===== src/rtl/bitmanip_pkg.sv =====
// bitmanip_pkg: shift op encoding and the level-to-stage partition helper
package bitmanip_pkg;
  typedef enum logic [2:0] {ROL = 3'd0, ROR = 3'd1, SLL = 3'd2, SRL = 3'd3, SRA = 3'd4} shift_op_e;
  typedef struct packed {
    int first;
    int last;
  } level_range_t;
  // Levels are dealt out as evenly as possible; earlier stages take the leftovers.
  function automatic level_range_t stage_levels(int stage, int levels, int stages);
    int base;
    int rem;
    level_range_t r;
    base = levels / stages;
    rem = levels % stages;
    r.first = stage * base + (stage < rem ? stage : rem);
    r.last = r.first + base + (stage < rem ? 1 : 0) - 1;
    return r;
  endfunction
endpackage


===== src/rtl/bitmanip_shift_level.sv =====
// bitmanip_shift_level: one log-shifter level moving data by DIST when enabled
module bitmanip_shift_level
  import bitmanip_pkg::*;
#(
  parameter int WIDTH = 16,
  parameter int DIST = 1
) (
  input  logic [WIDTH-1:0] data,
  input  logic             enable,
  input  shift_op_e        op,
  input  logic             sign,
  output logic [WIDTH-1:0] result
);
  // Select the moved word for the op; unknown ops pass data through.
  always_comb
    result = !enable ? data :
             op == ROL ? {data[WIDTH-DIST-1:0], data[WIDTH-1:WIDTH-DIST]} :
             op == ROR ? {data[DIST-1:0], data[WIDTH-1:DIST]} :
             op == SLL ? {data[WIDTH-DIST-1:0], {DIST{1'b0}}} :
             op == SRL ? {{DIST{1'b0}}, data[WIDTH-1:DIST]} :
             op == SRA ? {{DIST{sign}}, data[WIDTH-1:DIST]} : data;
endmodule


===== src/rtl/bitmanip_shift_pipe.sv =====
// bitmanip_shift_pipe: pipelined rotate/shift unit with valid/ready and tag passthrough
module bitmanip_shift_pipe
  import bitmanip_pkg::*;
#(
  parameter int WIDTH = 16,
  parameter int PIPE_STAGES = 2,
  parameter int TAG_W = 4
) (
  input  logic                     clk_i,
  input  logic                     rst_ni,
  input  logic                     in_valid_i,
  output logic                     in_ready_o,
  input  logic [WIDTH-1:0]         data_i,
  input  logic [$clog2(WIDTH)-1:0] shamt_i,
  input  logic [2:0]               op_i,
  input  logic [TAG_W-1:0]         tag_i,
  output logic                     out_valid_o,
  input  logic                     out_ready_i,
  output logic [WIDTH-1:0]         result_o,
  output logic [TAG_W-1:0]         tag_o,
  output logic                     zero_o
);
  localparam int LEVELS = $clog2(WIDTH);
  typedef struct packed {
    logic [WIDTH-1:0]  data;
    logic [LEVELS-1:0] shamt;
    shift_op_e         op;
    logic              sign;
    logic [TAG_W-1:0]  tag;
  } payload_t;
  payload_t stage_in [PIPE_STAGES];
  payload_t stage_d [PIPE_STAGES];
  payload_t stage_q [PIPE_STAGES];
  logic [PIPE_STAGES-1:0] valid_q;
  logic [PIPE_STAGES-1:0] valid_in;
  logic [PIPE_STAGES-1:0] adv;
  logic legal_op;
  assign legal_op = op_i <= 3'(SRA);
  assign valid_in = PIPE_STAGES'({valid_q, in_valid_i});
  for (genvar s = 0; s < PIPE_STAGES; s++) begin : g_stage
    localparam level_range_t R = stage_levels(s, LEVELS, PIPE_STAGES);
    localparam int F = R.first;
    localparam int L = R.last;
    logic [WIDTH-1:0] chain [F:L+1];
    if (s == 0) begin : g_head
      assign stage_in[s] = '{data: data_i, shamt: legal_op ? shamt_i : '0, op: shift_op_e'(op_i),
                             sign: data_i[WIDTH-1], tag: tag_i};
    end else begin : g_body
      assign stage_in[s] = stage_q[s-1];
    end
    assign chain[F] = stage_in[s].data;
    for (genvar i = F; i <= L; i++) begin : g_lvl
      bitmanip_shift_level #(.WIDTH(WIDTH), .DIST(1 << i)) u_level (
        .data  (chain[i]),
        .enable(stage_in[s].shamt[i]),
        .op    (stage_in[s].op),
        .sign  (stage_in[s].sign),
        .result(chain[i+1])
      );
    end
    assign stage_d[s] = '{data: chain[L+1], shamt: stage_in[s].shamt, op: stage_in[s].op,
                          sign: stage_in[s].sign, tag: stage_in[s].tag};
  end
  // A stage advances when it or any later stage is empty, or the consumer takes the result.
  always_comb begin
    adv = '0;
    for (int k = 0; k < PIPE_STAGES; k++)
      adv[k] = out_ready_i || !(&(valid_q | PIPE_STAGES'((1 << k) - 1)));
  end
  // Stage registers: load on advance, hold while stalled, clear on reset.
  always_ff @(posedge clk_i or negedge rst_ni)
    if (!rst_ni) begin
      valid_q <= '0;
      for (int k = 0; k < PIPE_STAGES; k++) stage_q[k] <= '0;
    end else begin
      for (int k = 0; k < PIPE_STAGES; k++)
        if (adv[k]) begin
          valid_q[k] <= valid_in[k];
          stage_q[k] <= stage_d[k];
        end
    end
  assign in_ready_o  = adv[0];
  assign out_valid_o = valid_q[PIPE_STAGES-1];
  assign result_o    = stage_q[PIPE_STAGES-1].data;
  assign tag_o       = stage_q[PIPE_STAGES-1].tag;
  assign zero_o      = result_o == '0;
endmodule

===== config.mk =====
export PLATFORM = ihp-sg13g2
export DESIGN_NAME = bitmanip_shift_pipe
export DESIGN_NICKNAME = d
export VERILOG_FILES = /design/src/rtl/bitmanip_pkg.sv /design/src/rtl/bitmanip_shift_level.sv /design/src/rtl/bitmanip_shift_pipe.sv
export SDC_FILE = /design/constraint.sdc
export NUM_CORES = 1
export LEC_CHECK = 0
export BUFFER_PORTS_ARGS = -buffer_cell sg13g2_buf_2
export CORE_UTILIZATION = 54
export DETAILED_ROUTE_END_ITERATION = 12
export GPL_TIMING_DRIVEN = 0
export PLACE_DENSITY = 0.79
export SLEW_MARGIN = 20
export SYNTH_ARGS = -nofsm -noshare
export SYNTH_HDL_FRONTEND = slang
export SYNTH_SLANG_ARGS = --single-unit

===== constraint.sdc =====
create_clock -name clk_i -period 1.08 [get_ports clk_i]
set_input_delay 0.054 -clock clk_i [delete_from_list [all_inputs] [get_ports clk_i]]
set_output_delay 0.054 -clock clk_i [all_outputs]
set_load 0.005 [all_outputs]

==> flow_summary.json, run 1 <==
{
  "status": "complete, but fails checks",
  "violations": "setup timing",
  "hold_viol": 0,
  "crit_type": "reg2reg",
  "hold_path.class": "in2reg",
  "route.detailed.drc": 0,
  "antenna_cells": 0,
  "clock_path_buffers": 2,
  "clkTransAtPathRegs_ps": 50,
  "die-area_sq_um": 22100,
  "grt_max_degree": 9,
  "tightestPinTransition_ps": 286,
  "critPathRequiredTime_ps": 1180,
  "final_cells": 698,
  "vdd_drop_max_v": 0.0109,
  "yosysUniqueCellTypes": 29,
  "place.gp.congestion": 0.491,
  "cts_tree": "done",
  "finClkSkew_ps": 9.74,
  "timing.rr.start": "stage_d[7]",
  "hold_end": "stage_d[11]",
  "core_area_sq_um": 12400,
  "pre_cts_ws_ps": -684,
  "max_cap_viol_count": 0,
  "postRouteAntennaNets": 0,
  "root_buffer": "buf_4",
  "r2r_cells": 10,
  "grtUsageTotal_pct": 12.4,
  "syn-num-nets": 565,
  "grt_pass1_wl_um": 31200,
  "worstSetupEndpointType": "flip-flop",
  "place_inst": 631,
  "final_max_slew_viol_count": 0,
  "dpl_cell_area_sq_um": 7790,
  "timing.final.ws_setup_ps": -221,
  "fin_area_sq_um": 9530,
  "fmax_ghz": 0.769,
  "htree_levels": 3,
  "crit_fanout": 7,
  "power.total_mw": 5.72,
  "antenna_found_initial": 0,
  "drt-total-wl_um": 22100,
  "via_per_inst": 7.58,
  "rows": 29,
  "cts_buffers": 9,
  "start_kind": "flip-flop",
  "tns_ps": -2630,
  "relSlewSlack_pct": 88.6,
  "place_hpwl_um": 15100,
  "syn_area_per_cell_sq_um": 13.1,
  "synth_seq_area_share_pct": 33.6,
  "whs_path_depth": 3,
  "initial_core_util_pct": 56.3,
  "insertion_delay_ps": 240,
  "ff2ff_setup_slack_ps": -220,
  "clock-sinks": 48,
  "reg2reg_to": "result_o[5]",
  "power.density_nw_per_um2": 600,
  "rsz0062_at_grt": "true",
  "n_tap_cell": 0,
  "grt_pass1_vias": 4726,
  "areaGrowthSynthToFinish_pct": 36.2,
  "yosys_warnings": 1,
  "overflow": 0,
  "setup_violations": 20,
  "numPortBuffers": 51,
  "worstHoldStart": "shamt_i[3]",
  "p_leak_nw": 276,
  "wl_per_cell_um": 31.6,
  "synthCells": 534,
  "finalNetCount": 731,
  "drt_pass1_iterations": 4,
  "die_y_um": 149,
  "drv_fanout": 0,
  "drive_above_1_share_pct": 27.5,
  "die_x_um": 149,
  "ioPinCount": 54,
  "post-route-period-util_pct": 120,
  "arrival_ps": 1410,
  "vias": 5293,
  "period_minus_slack_ps": 1300,
  "syn_area_sq_um": 6990,
  "drt_iter0_drc": 622,
  "synth_seq_cells": 48
}
==> timing repair <==
action	CTS	global route
setup endpoints to repair	44	39
cloned	0	0
hold endpoints to repair	2	2
hold buffers	2	2
pin swaps	45	46
resized for setup	103	70
setup buffers	40	20
==> routing by layer <==
layer   vias to the layer above  global-route usage [%]  wire, um
Metal1                     2280                       -         -
Metal2                     2410                    32.6      9540
Metal3                      587                    16.2      8190
Metal4                       16                    3.15      4260
Metal5                        -                       0        61
==> report_power, final <==
group,switching [mW],internal [mW],total (mW)
logic,1.05,1.00,2.06
clock network,0.385,0.306,0.691
registers,0.195,2.77,2.97
total,1.63,4.08,5.72
==> layout make-up <==
type / instances / area (sq um)
fillers: 492 / 2890
plain buffers: 39 / 602
flip-flops and latches: 48 / 2360
multi-input cells: 400 / 4160
repair buffers: 159 / 2030
inverters: 43 / 247
clock buffers: 9 / 131
==> sequential cells by signal (all words and copies together) (netlist names) <==
| signal | count |
|---|---|
| g_stage.chain | 16 |
| result_o | 16 |
| stage_d | 10 |
| tag_o | 4 |
| valid_q | 2 |
==> worst max path at each step <==
stage	slack, ps	to	from	depth (start not counted)
after floorplan	40	result_o[9]	stage_d[7]	8
after global placement	-170	result_o[10]	stage_d[5]	7
after detailed placement	-680	result_o[5]	stage_d[7]	11
after CTS	-160	result_o[6]	stage_d[7]	11
after global routing	-310	result_o[5]	stage_d[10]	8
final	-220	result_o[5]	stage_d[7]	10
==> critical path: stages (launching register included) <==
cell and delay [ps]:
dfrbpq_2 220, buf_16 90, buf_1 80, nor2b_2 50, buf_8 90, buf_1 80
a21oi_2 60, a22oi_1 90, o21ai_1 180, a21oi_1 120, o21ai_1 100
==> cells by family (layout without fill, tap and decap cells) <==
| group | count (synthesis) | in the layout | share of synthesized area (%) |
|---|---|---|---|
| DFF | 48 | 48 | 33.6 |
| muxes | 16 | 16 | 4.15 |
| and+or+nand+nor | 175 | 175 | 21.3 |
| AOI/OAI and AO/OA | 209 | 209 | 31.4 |
| buffers and inverters | 86 | 250 | 9.55 |
==> synthesized netlist by cell type <==
master / number / area [sq um]
a21o_1: 14 / 178
a21oi_1: 41 / 372
nand2_1: 44 / 319
or2_1: 3 / 27.2
nor2_2: 3 / 32.7
a221oi_1: 33 / 479
o21ai_1: 82 / 744
and3_1: 2 / 25.4
nor3_1: 15 / 136
buf_1: 21 / 152
buf_16: 1 / 45.4
nor4_1: 6 / 65.3
mux2_1: 16 / 290
and4_1: 1 / 14.5
nand3_1: 4 / 36.3
dfrbpq_1: 48 / 2350
nand2_2: 3 / 32.7
nor2b_1: 15 / 136
buf_2: 16 / 145
nor2_1: 44 / 319
nand3b_1: 1 / 12.7
nor2b_2: 2 / 25.4
nor3_2: 2 / 32.7
nand2b_1: 17 / 154
a22oi_1: 39 / 423
buf_4: 3 / 43.5
and2_1: 13 / 118
buf_8: 2 / 47.2
inv_1: 43 / 234
==> through the flow <==
stage | utilization [%] | hold WS [ps]
2_1_floorplan | - | 151
4_1_cts | 72.3 | 1.63
6_report | 76.7 | 5.12
5_1_grt | 76.7 | -4.66
3_3_place_gp | 60.1 | 217
3_5_place_dp | 62.7 | 219
==> placed cells by master (no fill, tap or decap), types with 23 or more instances in the layout <==
cell type,instances
dfrbpq_1,44
buf_8,23
a22oi_1,39
nor2_1,38
a21oi_1,31
nand2_1,41
a221oi_1,33
inv_1,40
buf_1,63
buf_2,85
o21ai_1,82
No activity file was read; power rests on OpenSTA's default activity.
==> run 2: changes to the inputs <==
CORE_UTILIZATION = 60   (was 54)
PLACE_DENSITY = 0.83   (was 0.79)
clock period = 1.3 ns   (was 1.08 ns; I/O delays follow)
==> run 2 against run 1 <==
Net effect:
- the flow now finishes without violations
- via count is 6.2% lower
- cell area is 11% lower
- critical path depth stayed put
- core utilization is 2.3 points lower
- largest power group unchanged
- sequential power is 17% lower
==> flow_summary.json, run 2 (synthesis results as in run 1) <==
{
  "status": "finished clean",
  "initial_core_util_pct": 61.5,
  "clock-sinks": 48,
  "areaGrowthSynthToFinish_pct": 21.1,
  "final_cells": 665,
  "hold_end": "stage_d[10]",
  "finClkSkew_ps": 5.36,
  "grt_pass1_wl_um": 29700,
  "reg2reg_to": "result_o[6]",
  "dpl_cell_area_sq_um": 7800,
  "antenna_found_initial": 0,
  "crit_fanout": 8,
  "final_common_cell": "buf_2",
  "grtUsageTotal_pct": 12.7,
  "drt-total-wl_um": 19500,
  "overflow": 0,
  "htree_levels": 3,
  "power.total_mw": 4.38,
  "drt_pass1_iterations": 4,
  "n_tap_cell": 0,
  "crit_type": "reg2reg",
  "period_minus_slack_ps": 1300,
  "pre_cts_ws_ps": -327,
  "numPortBuffers": 51,
  "die-area_sq_um": 20400,
  "grt_max_degree": 9,
  "rows": 28,
  "start_kind": "flip-flop",
  "cts_buffers": 9,
  "vias": 4967,
  "fmax_ghz": 0.770,
  "power.density_nw_per_um2": 517,
  "ff2ff_setup_slack_ps": 1,
  "hold_viol": 0,
  "clkTransAtPathRegs_ps": 50,
  "antenna_cells": 0,
  "r2r_cells": 10,
  "post-route-util_pct": 74.4,
  "critPathRequiredTime_ps": 1400,
  "place_inst": 632,
  "wl_metal2_um": 8580,
  "top_layer": "Metal5",
  "postRouteAntennaNets": 0,
  "p_leak_nw": 236,
  "wl_metal4_um": 3450,
  "worst_hold_slack_ps": 24.0,
  "tns_ps": 0,
  "route.detailed.drc": 0,
  "core_area_sq_um": 11400,
  "place.gp.congestion": 0.525,
  "root_buffer": "buf_4",
  "drv_fanout": 0,
  "register_area_sq_um": 2360,
  "timing.rr.start": "stage_d[5]",
  "critPathLaunch": "stage_d[5]",
  "multiInputGateArea_sq_um": 4040,
  "die_x_um": 143,
  "place_hpwl_um": 15200,
  "setup_violations": 0,
  "relSlewSlack_pct": 89.2,
  "nFillCells": 540,
  "drive_above_1_share_pct": 21.1,
  "vdd_drop_max_v": 0.0106,
  "die_y_um": 143,
  "wl_per_cell_um": 29.3,
  "post-route-period-util_pct": 99.9,
  "hold_path.class": "in2reg",
  "final_max_slew_viol_count": 0,
  "grt_pass1_vias": 4506,
  "arrival_ps": 1400,
  "via_per_inst": 7.47,
  "cts_tree": "done",
  "worstSetupEndpointType": "flip-flop",
  "insertion_delay_ps": 230,
  "ioPinCount": 54,
  "clock_path_buffers": 2,
  "rsz0062_at_grt": "true",
  "layout_common_cells": "buf_2 (83), o21ai_1 (82), buf_1 (58)",
  "drt_iter0_drc": 656,
  "max_cap_viol_count": 0,
  "timing.final.ws_setup_ps": 1.07,
  "tightestPinTransition_ps": 272,
  "wl_metal3_um": 7390,
  "worstHoldStart": "shamt_i[2]",
  "finalNetCount": 698,
  "fin_area_sq_um": 8470,
  "whs_path_depth": 3
}
==> run 2: cell count changes in the layout (fill, tap and decap cells not counted), moves of 3 or more <==
| cell | before | now |
|---|---|---|
| buf_16 | 15 | 2 |
| buf_8 | 23 | 12 |
| a21oi_1 | 31 | 39 |
| a21oi_2 | 10 | 2 |
| nor2_1 | 38 | 44 |
| nor2_2 | 9 | 3 |
| buf_1 | 63 | 58 |
| nand2_1 | 41 | 44 |
| nand2_2 | 6 | 3 |
==> run 2: power breakdown <==
| part | switching [mW] | total [mW] | internal (mW) |
|---|---|---|---|
| registers | 0.155 | 2.46 | 2.31 |
| logic | 0.761 | 1.38 | 0.620 |
| clock network | 0.285 | 0.539 | 0.254 |
| total | 1.20 | 4.38 | 3.18 |
==> run 2: what timing repair did <==
item | in CTS | in global routing
resized for setup | 42 | 35
endpoints found under the setup margin | 36 | 36
pin swaps | 12 | 22
gates cloned | 0 | 0
setup buffers | 6 | 17
endpoints found under the hold margin | 2 | 1
hold buffers | 2 | 1
==> run 2: per-layer routing <==
layer,global-route usage [%],up-vias
Metal1,-,2211
Metal2,34.4,2203
Metal3,16.3,530
Metal4,2.76,23
Metal5,0,-
==> run 2: final cells by class <==
cell class	instances	share of cell area [%]
buffer	41	4.89
clock buffer	9	1.54
inverter	43	2.79
multi-input combinational	400	47.8
sequential	48	27.9
timing repair buffer	124	15.2
==> run 2: critical path, stage by stage (launching register included) <==
cell      delay (ps)
dfrbpq_2         210
buf_8             90
nor2b_2           80
buf_2             90
buf_8             90
a221oi_1         160
o21ai_1          150
buf_1            100
nor2b_1           70
a21oi_2           50
o21ai_1           90
==> run 2: worst max-delay path by stage <==
stage                         to  depth (start not counted)
floorplan            result_o[9]                          8
global placement    result_o[10]                          7
global route         result_o[6]                         10
CTS                  result_o[0]                         10
finish               result_o[6]                         10
detailed placement  result_o[10]                          9
==> run 3: changes to the inputs <==
--- a/config.mk
+++ b/config.mk
@@ -8,6 +8,8 @@
 export BUFFER_PORTS_ARGS = -buffer_cell sg13g2_buf_2
-export CORE_UTILIZATION = 60
+export CELL_PAD_IN_SITES_DETAIL_PLACEMENT = 1
+export CELL_PAD_IN_SITES_GLOBAL_PLACEMENT = 1
+export CORE_UTILIZATION = 46
 export DETAILED_ROUTE_END_ITERATION = 12
 export GPL_TIMING_DRIVEN = 0
-export PLACE_DENSITY = 0.83
+export PLACE_DENSITY_LB_ADDON = 0.1
 export SLEW_MARGIN = 20
--- a/constraint.sdc
+++ b/constraint.sdc
@@ -3,2 +3,2 @@
 set_output_delay 0.065 -clock clk_i [all_outputs]
-set_load 0.005 [all_outputs]
+set_load 0.1 [all_outputs]
==> run 3 against run 2 <==
Net effect:
- largest cell class unchanged
- sequential power is essentially flat
- register-to-register slack got worse by 60 ps
- cell count is 4.1% higher
- power up 22%
- highest routed layer unchanged
- combinational power rose by 57%
- die area is 23% higher
- count of clock-buffer cells in the layout rose by 7
- the flow now finishes with violations (setup timing)
==> flow_summary.json, run 3 (synthesis results as in run 1) <==
{
  "wl_metal2_um": 11200,
  "clock-sinks": 48,
  "htree_levels": 3,
  "worstHoldStart": "tag_i[3]",
  "overflow": 0,
  "pre_cts_ws_ps": -503,
  "grt_pass1_wl_um": 34500,
  "start_kind": "flip-flop",
  "antenna_found_initial": 0,
  "worstSetupEndpointType": "flip-flop",
  "timing.final.ws_setup_ps": -55.5,
  "post-route-util_pct": 60.7,
  "critPathRequiredTime_ps": 1440,
  "wl_metal4_um": 1990,
  "violations": "setup timing",
  "grtUsageTotal_pct": 12.3,
  "crit_fanout": 7,
  "core_area_sq_um": 14900,
  "die-area_sq_um": 25100,
  "p_leak_nw": 348,
  "finalNetCount": 718,
  "final_cells": 692,
  "whs_path_depth": 2,
  "critPathLaunch": "stage_d[5]",
  "arrival_ps": 1500,
  "drt_iter0_drc": 491,
  "timing.rr.start": "stage_d[5]",
  "register_area_sq_um": 2360,
  "dpl_cell_area_sq_um": 7800,
  "antenna_cells": 0,
  "tightestPinTransition_ps": 333,
  "clock_path_buffers": 2,
  "post-route-period-util_pct": 104,
  "ioPinCount": 54,
  "relSlewSlack_pct": 86.7,
  "tns_ps": -158,
  "n_tap_cell": 0,
  "rsz0062_at_grt": "true",
  "via_per_inst": 7.24,
  "root_buffer": "buf_4",
  "status": "complete, but fails checks",
  "wl_metal3_um": 11400,
  "power.density_nw_per_um2": 592,
  "place.gp.congestion": 0.524,
  "initial_core_util_pct": 47.1,
  "areaGrowthSynthToFinish_pct": 29.1,
  "grt_max_degree": 9,
  "final_common_cell": "buf_2",
  "insertion_delay_ps": 250,
  "ff2ff_setup_slack_ps": -60,
  "reg2reg_to": "result_o[14]",
  "crit_type": "reg2reg",
  "hold_viol": 0,
  "die_y_um": 158,
  "rows": 32,
  "period_minus_slack_ps": 1360,
  "r2r_cells": 10,
  "place_hpwl_um": 17700,
  "power.total_mw": 5.35,
  "cts_tree": "done",
  "route.detailed.drc": 0,
  "fmax_ghz": 0.738,
  "drive_above_1_share_pct": 22.0,
  "vdd_drop_max_v": 0.0124,
  "postRouteAntennaNets": 0,
  "worst_hold_slack_ps": 20.3,
  "drt-total-wl_um": 24800,
  "cts_buffers": 9,
  "setup_violations": 7,
  "place_inst": 632,
  "fin_area_sq_um": 9030,
  "vias": 5010,
  "grt_pass1_vias": 4768,
  "hold_end": "stage_d[3]",
  "max_cap_viol_count": 0,
  "multiInputGateArea_sq_um": 4050,
  "drv_fanout": 0,
  "wl_per_cell_um": 35.8,
  "nFillCells": 1074,
  "numPortBuffers": 51,
  "hold_path.class": "in2reg",
  "final_max_slew_viol_count": 0,
  "clkTransAtPathRegs_ps": 70,
  "layout_common_cells": "buf_2 (83), o21ai_1 (82), buf_1 (78)",
  "drt_pass1_iterations": 5,
  "finClkSkew_ps": 20.8,
  "die_x_um": 158
}
[run 3: cell types whose count changed in the layout (fill, tap and decap cells not counted), moves of 2 or more]
cell | previous run | this run
a21oi_2 | 2 | 5
nor3_1 | 9 | 11
buf_16 | 2 | 13
nor2_1 | 44 | 42
buf_1 | 58 | 78
a21oi_1 | 39 | 36
nor3_2 | 8 | 6
inv_1 | 42 | 40
nand2_1 | 44 | 42
nor2_2 | 3 | 5
nand2_2 | 3 | 5
buf_8 | 12 | 8
inv_2 | 1 | 3
[run 3: metal layers]
metal | GRT usage [%] | vias up | part of all wire (%)
Metal1 | - | 2261 | -
Metal2 | 28.9 | 2391 | 45
Metal3 | 21.0 | 335 | 46
Metal4 | 0.220 | 23 | 8.0
Metal5 | 0.0868 | - | 0.68
[run 3: worst max-delay path by stage]
stage,endpoint,depth (start not counted)
2_1_floorplan,stage_d[0],6
3_3_place_gp,g_stage[1].chain[40],9
3_5_place_dp,result_o[15],11
4_1_cts,result_o[14],9
5_1_grt,result_o[14],10
6_report,result_o[14],10
[run 3: final cells by class]
class,count,share of cell area [%]
multi-input cells,400,44.9
flip-flops and latches,48,26.1
clock buffers,16,2.01
repair buffers,144,17.9
plain buffers,41,6.45
inverters,43,2.65
[run 3: report_power, final]
part | switching (mW) | total, mW | internal, mW
clock | 0.395 | 0.712 | 0.316
combinational | 1.42 | 2.17 | 0.744
sequential | 0.170 | 2.47 | 2.30
total | 1.99 | 5.35 | 3.36
[run 3: timing repair]
item	4_1_cts	5_1_grt
gates resized for setup	56	49
endpoints found under the hold margin	3	0
setup buffers	11	32
pin swaps	17	31
hold buffers	3	0
setup endpoints to repair	38	32
[run 3: critical path, stage by stage (launching register included)]
cell and delay, ps:
dfrbpq_2 210, buf_16 90, buf_16 70, buf_16 70
buf_1 90, nor3_1 150, a221oi_1 90, o21ai_1 190
a21oi_1 120, nor3_2 110, nor3_1 70
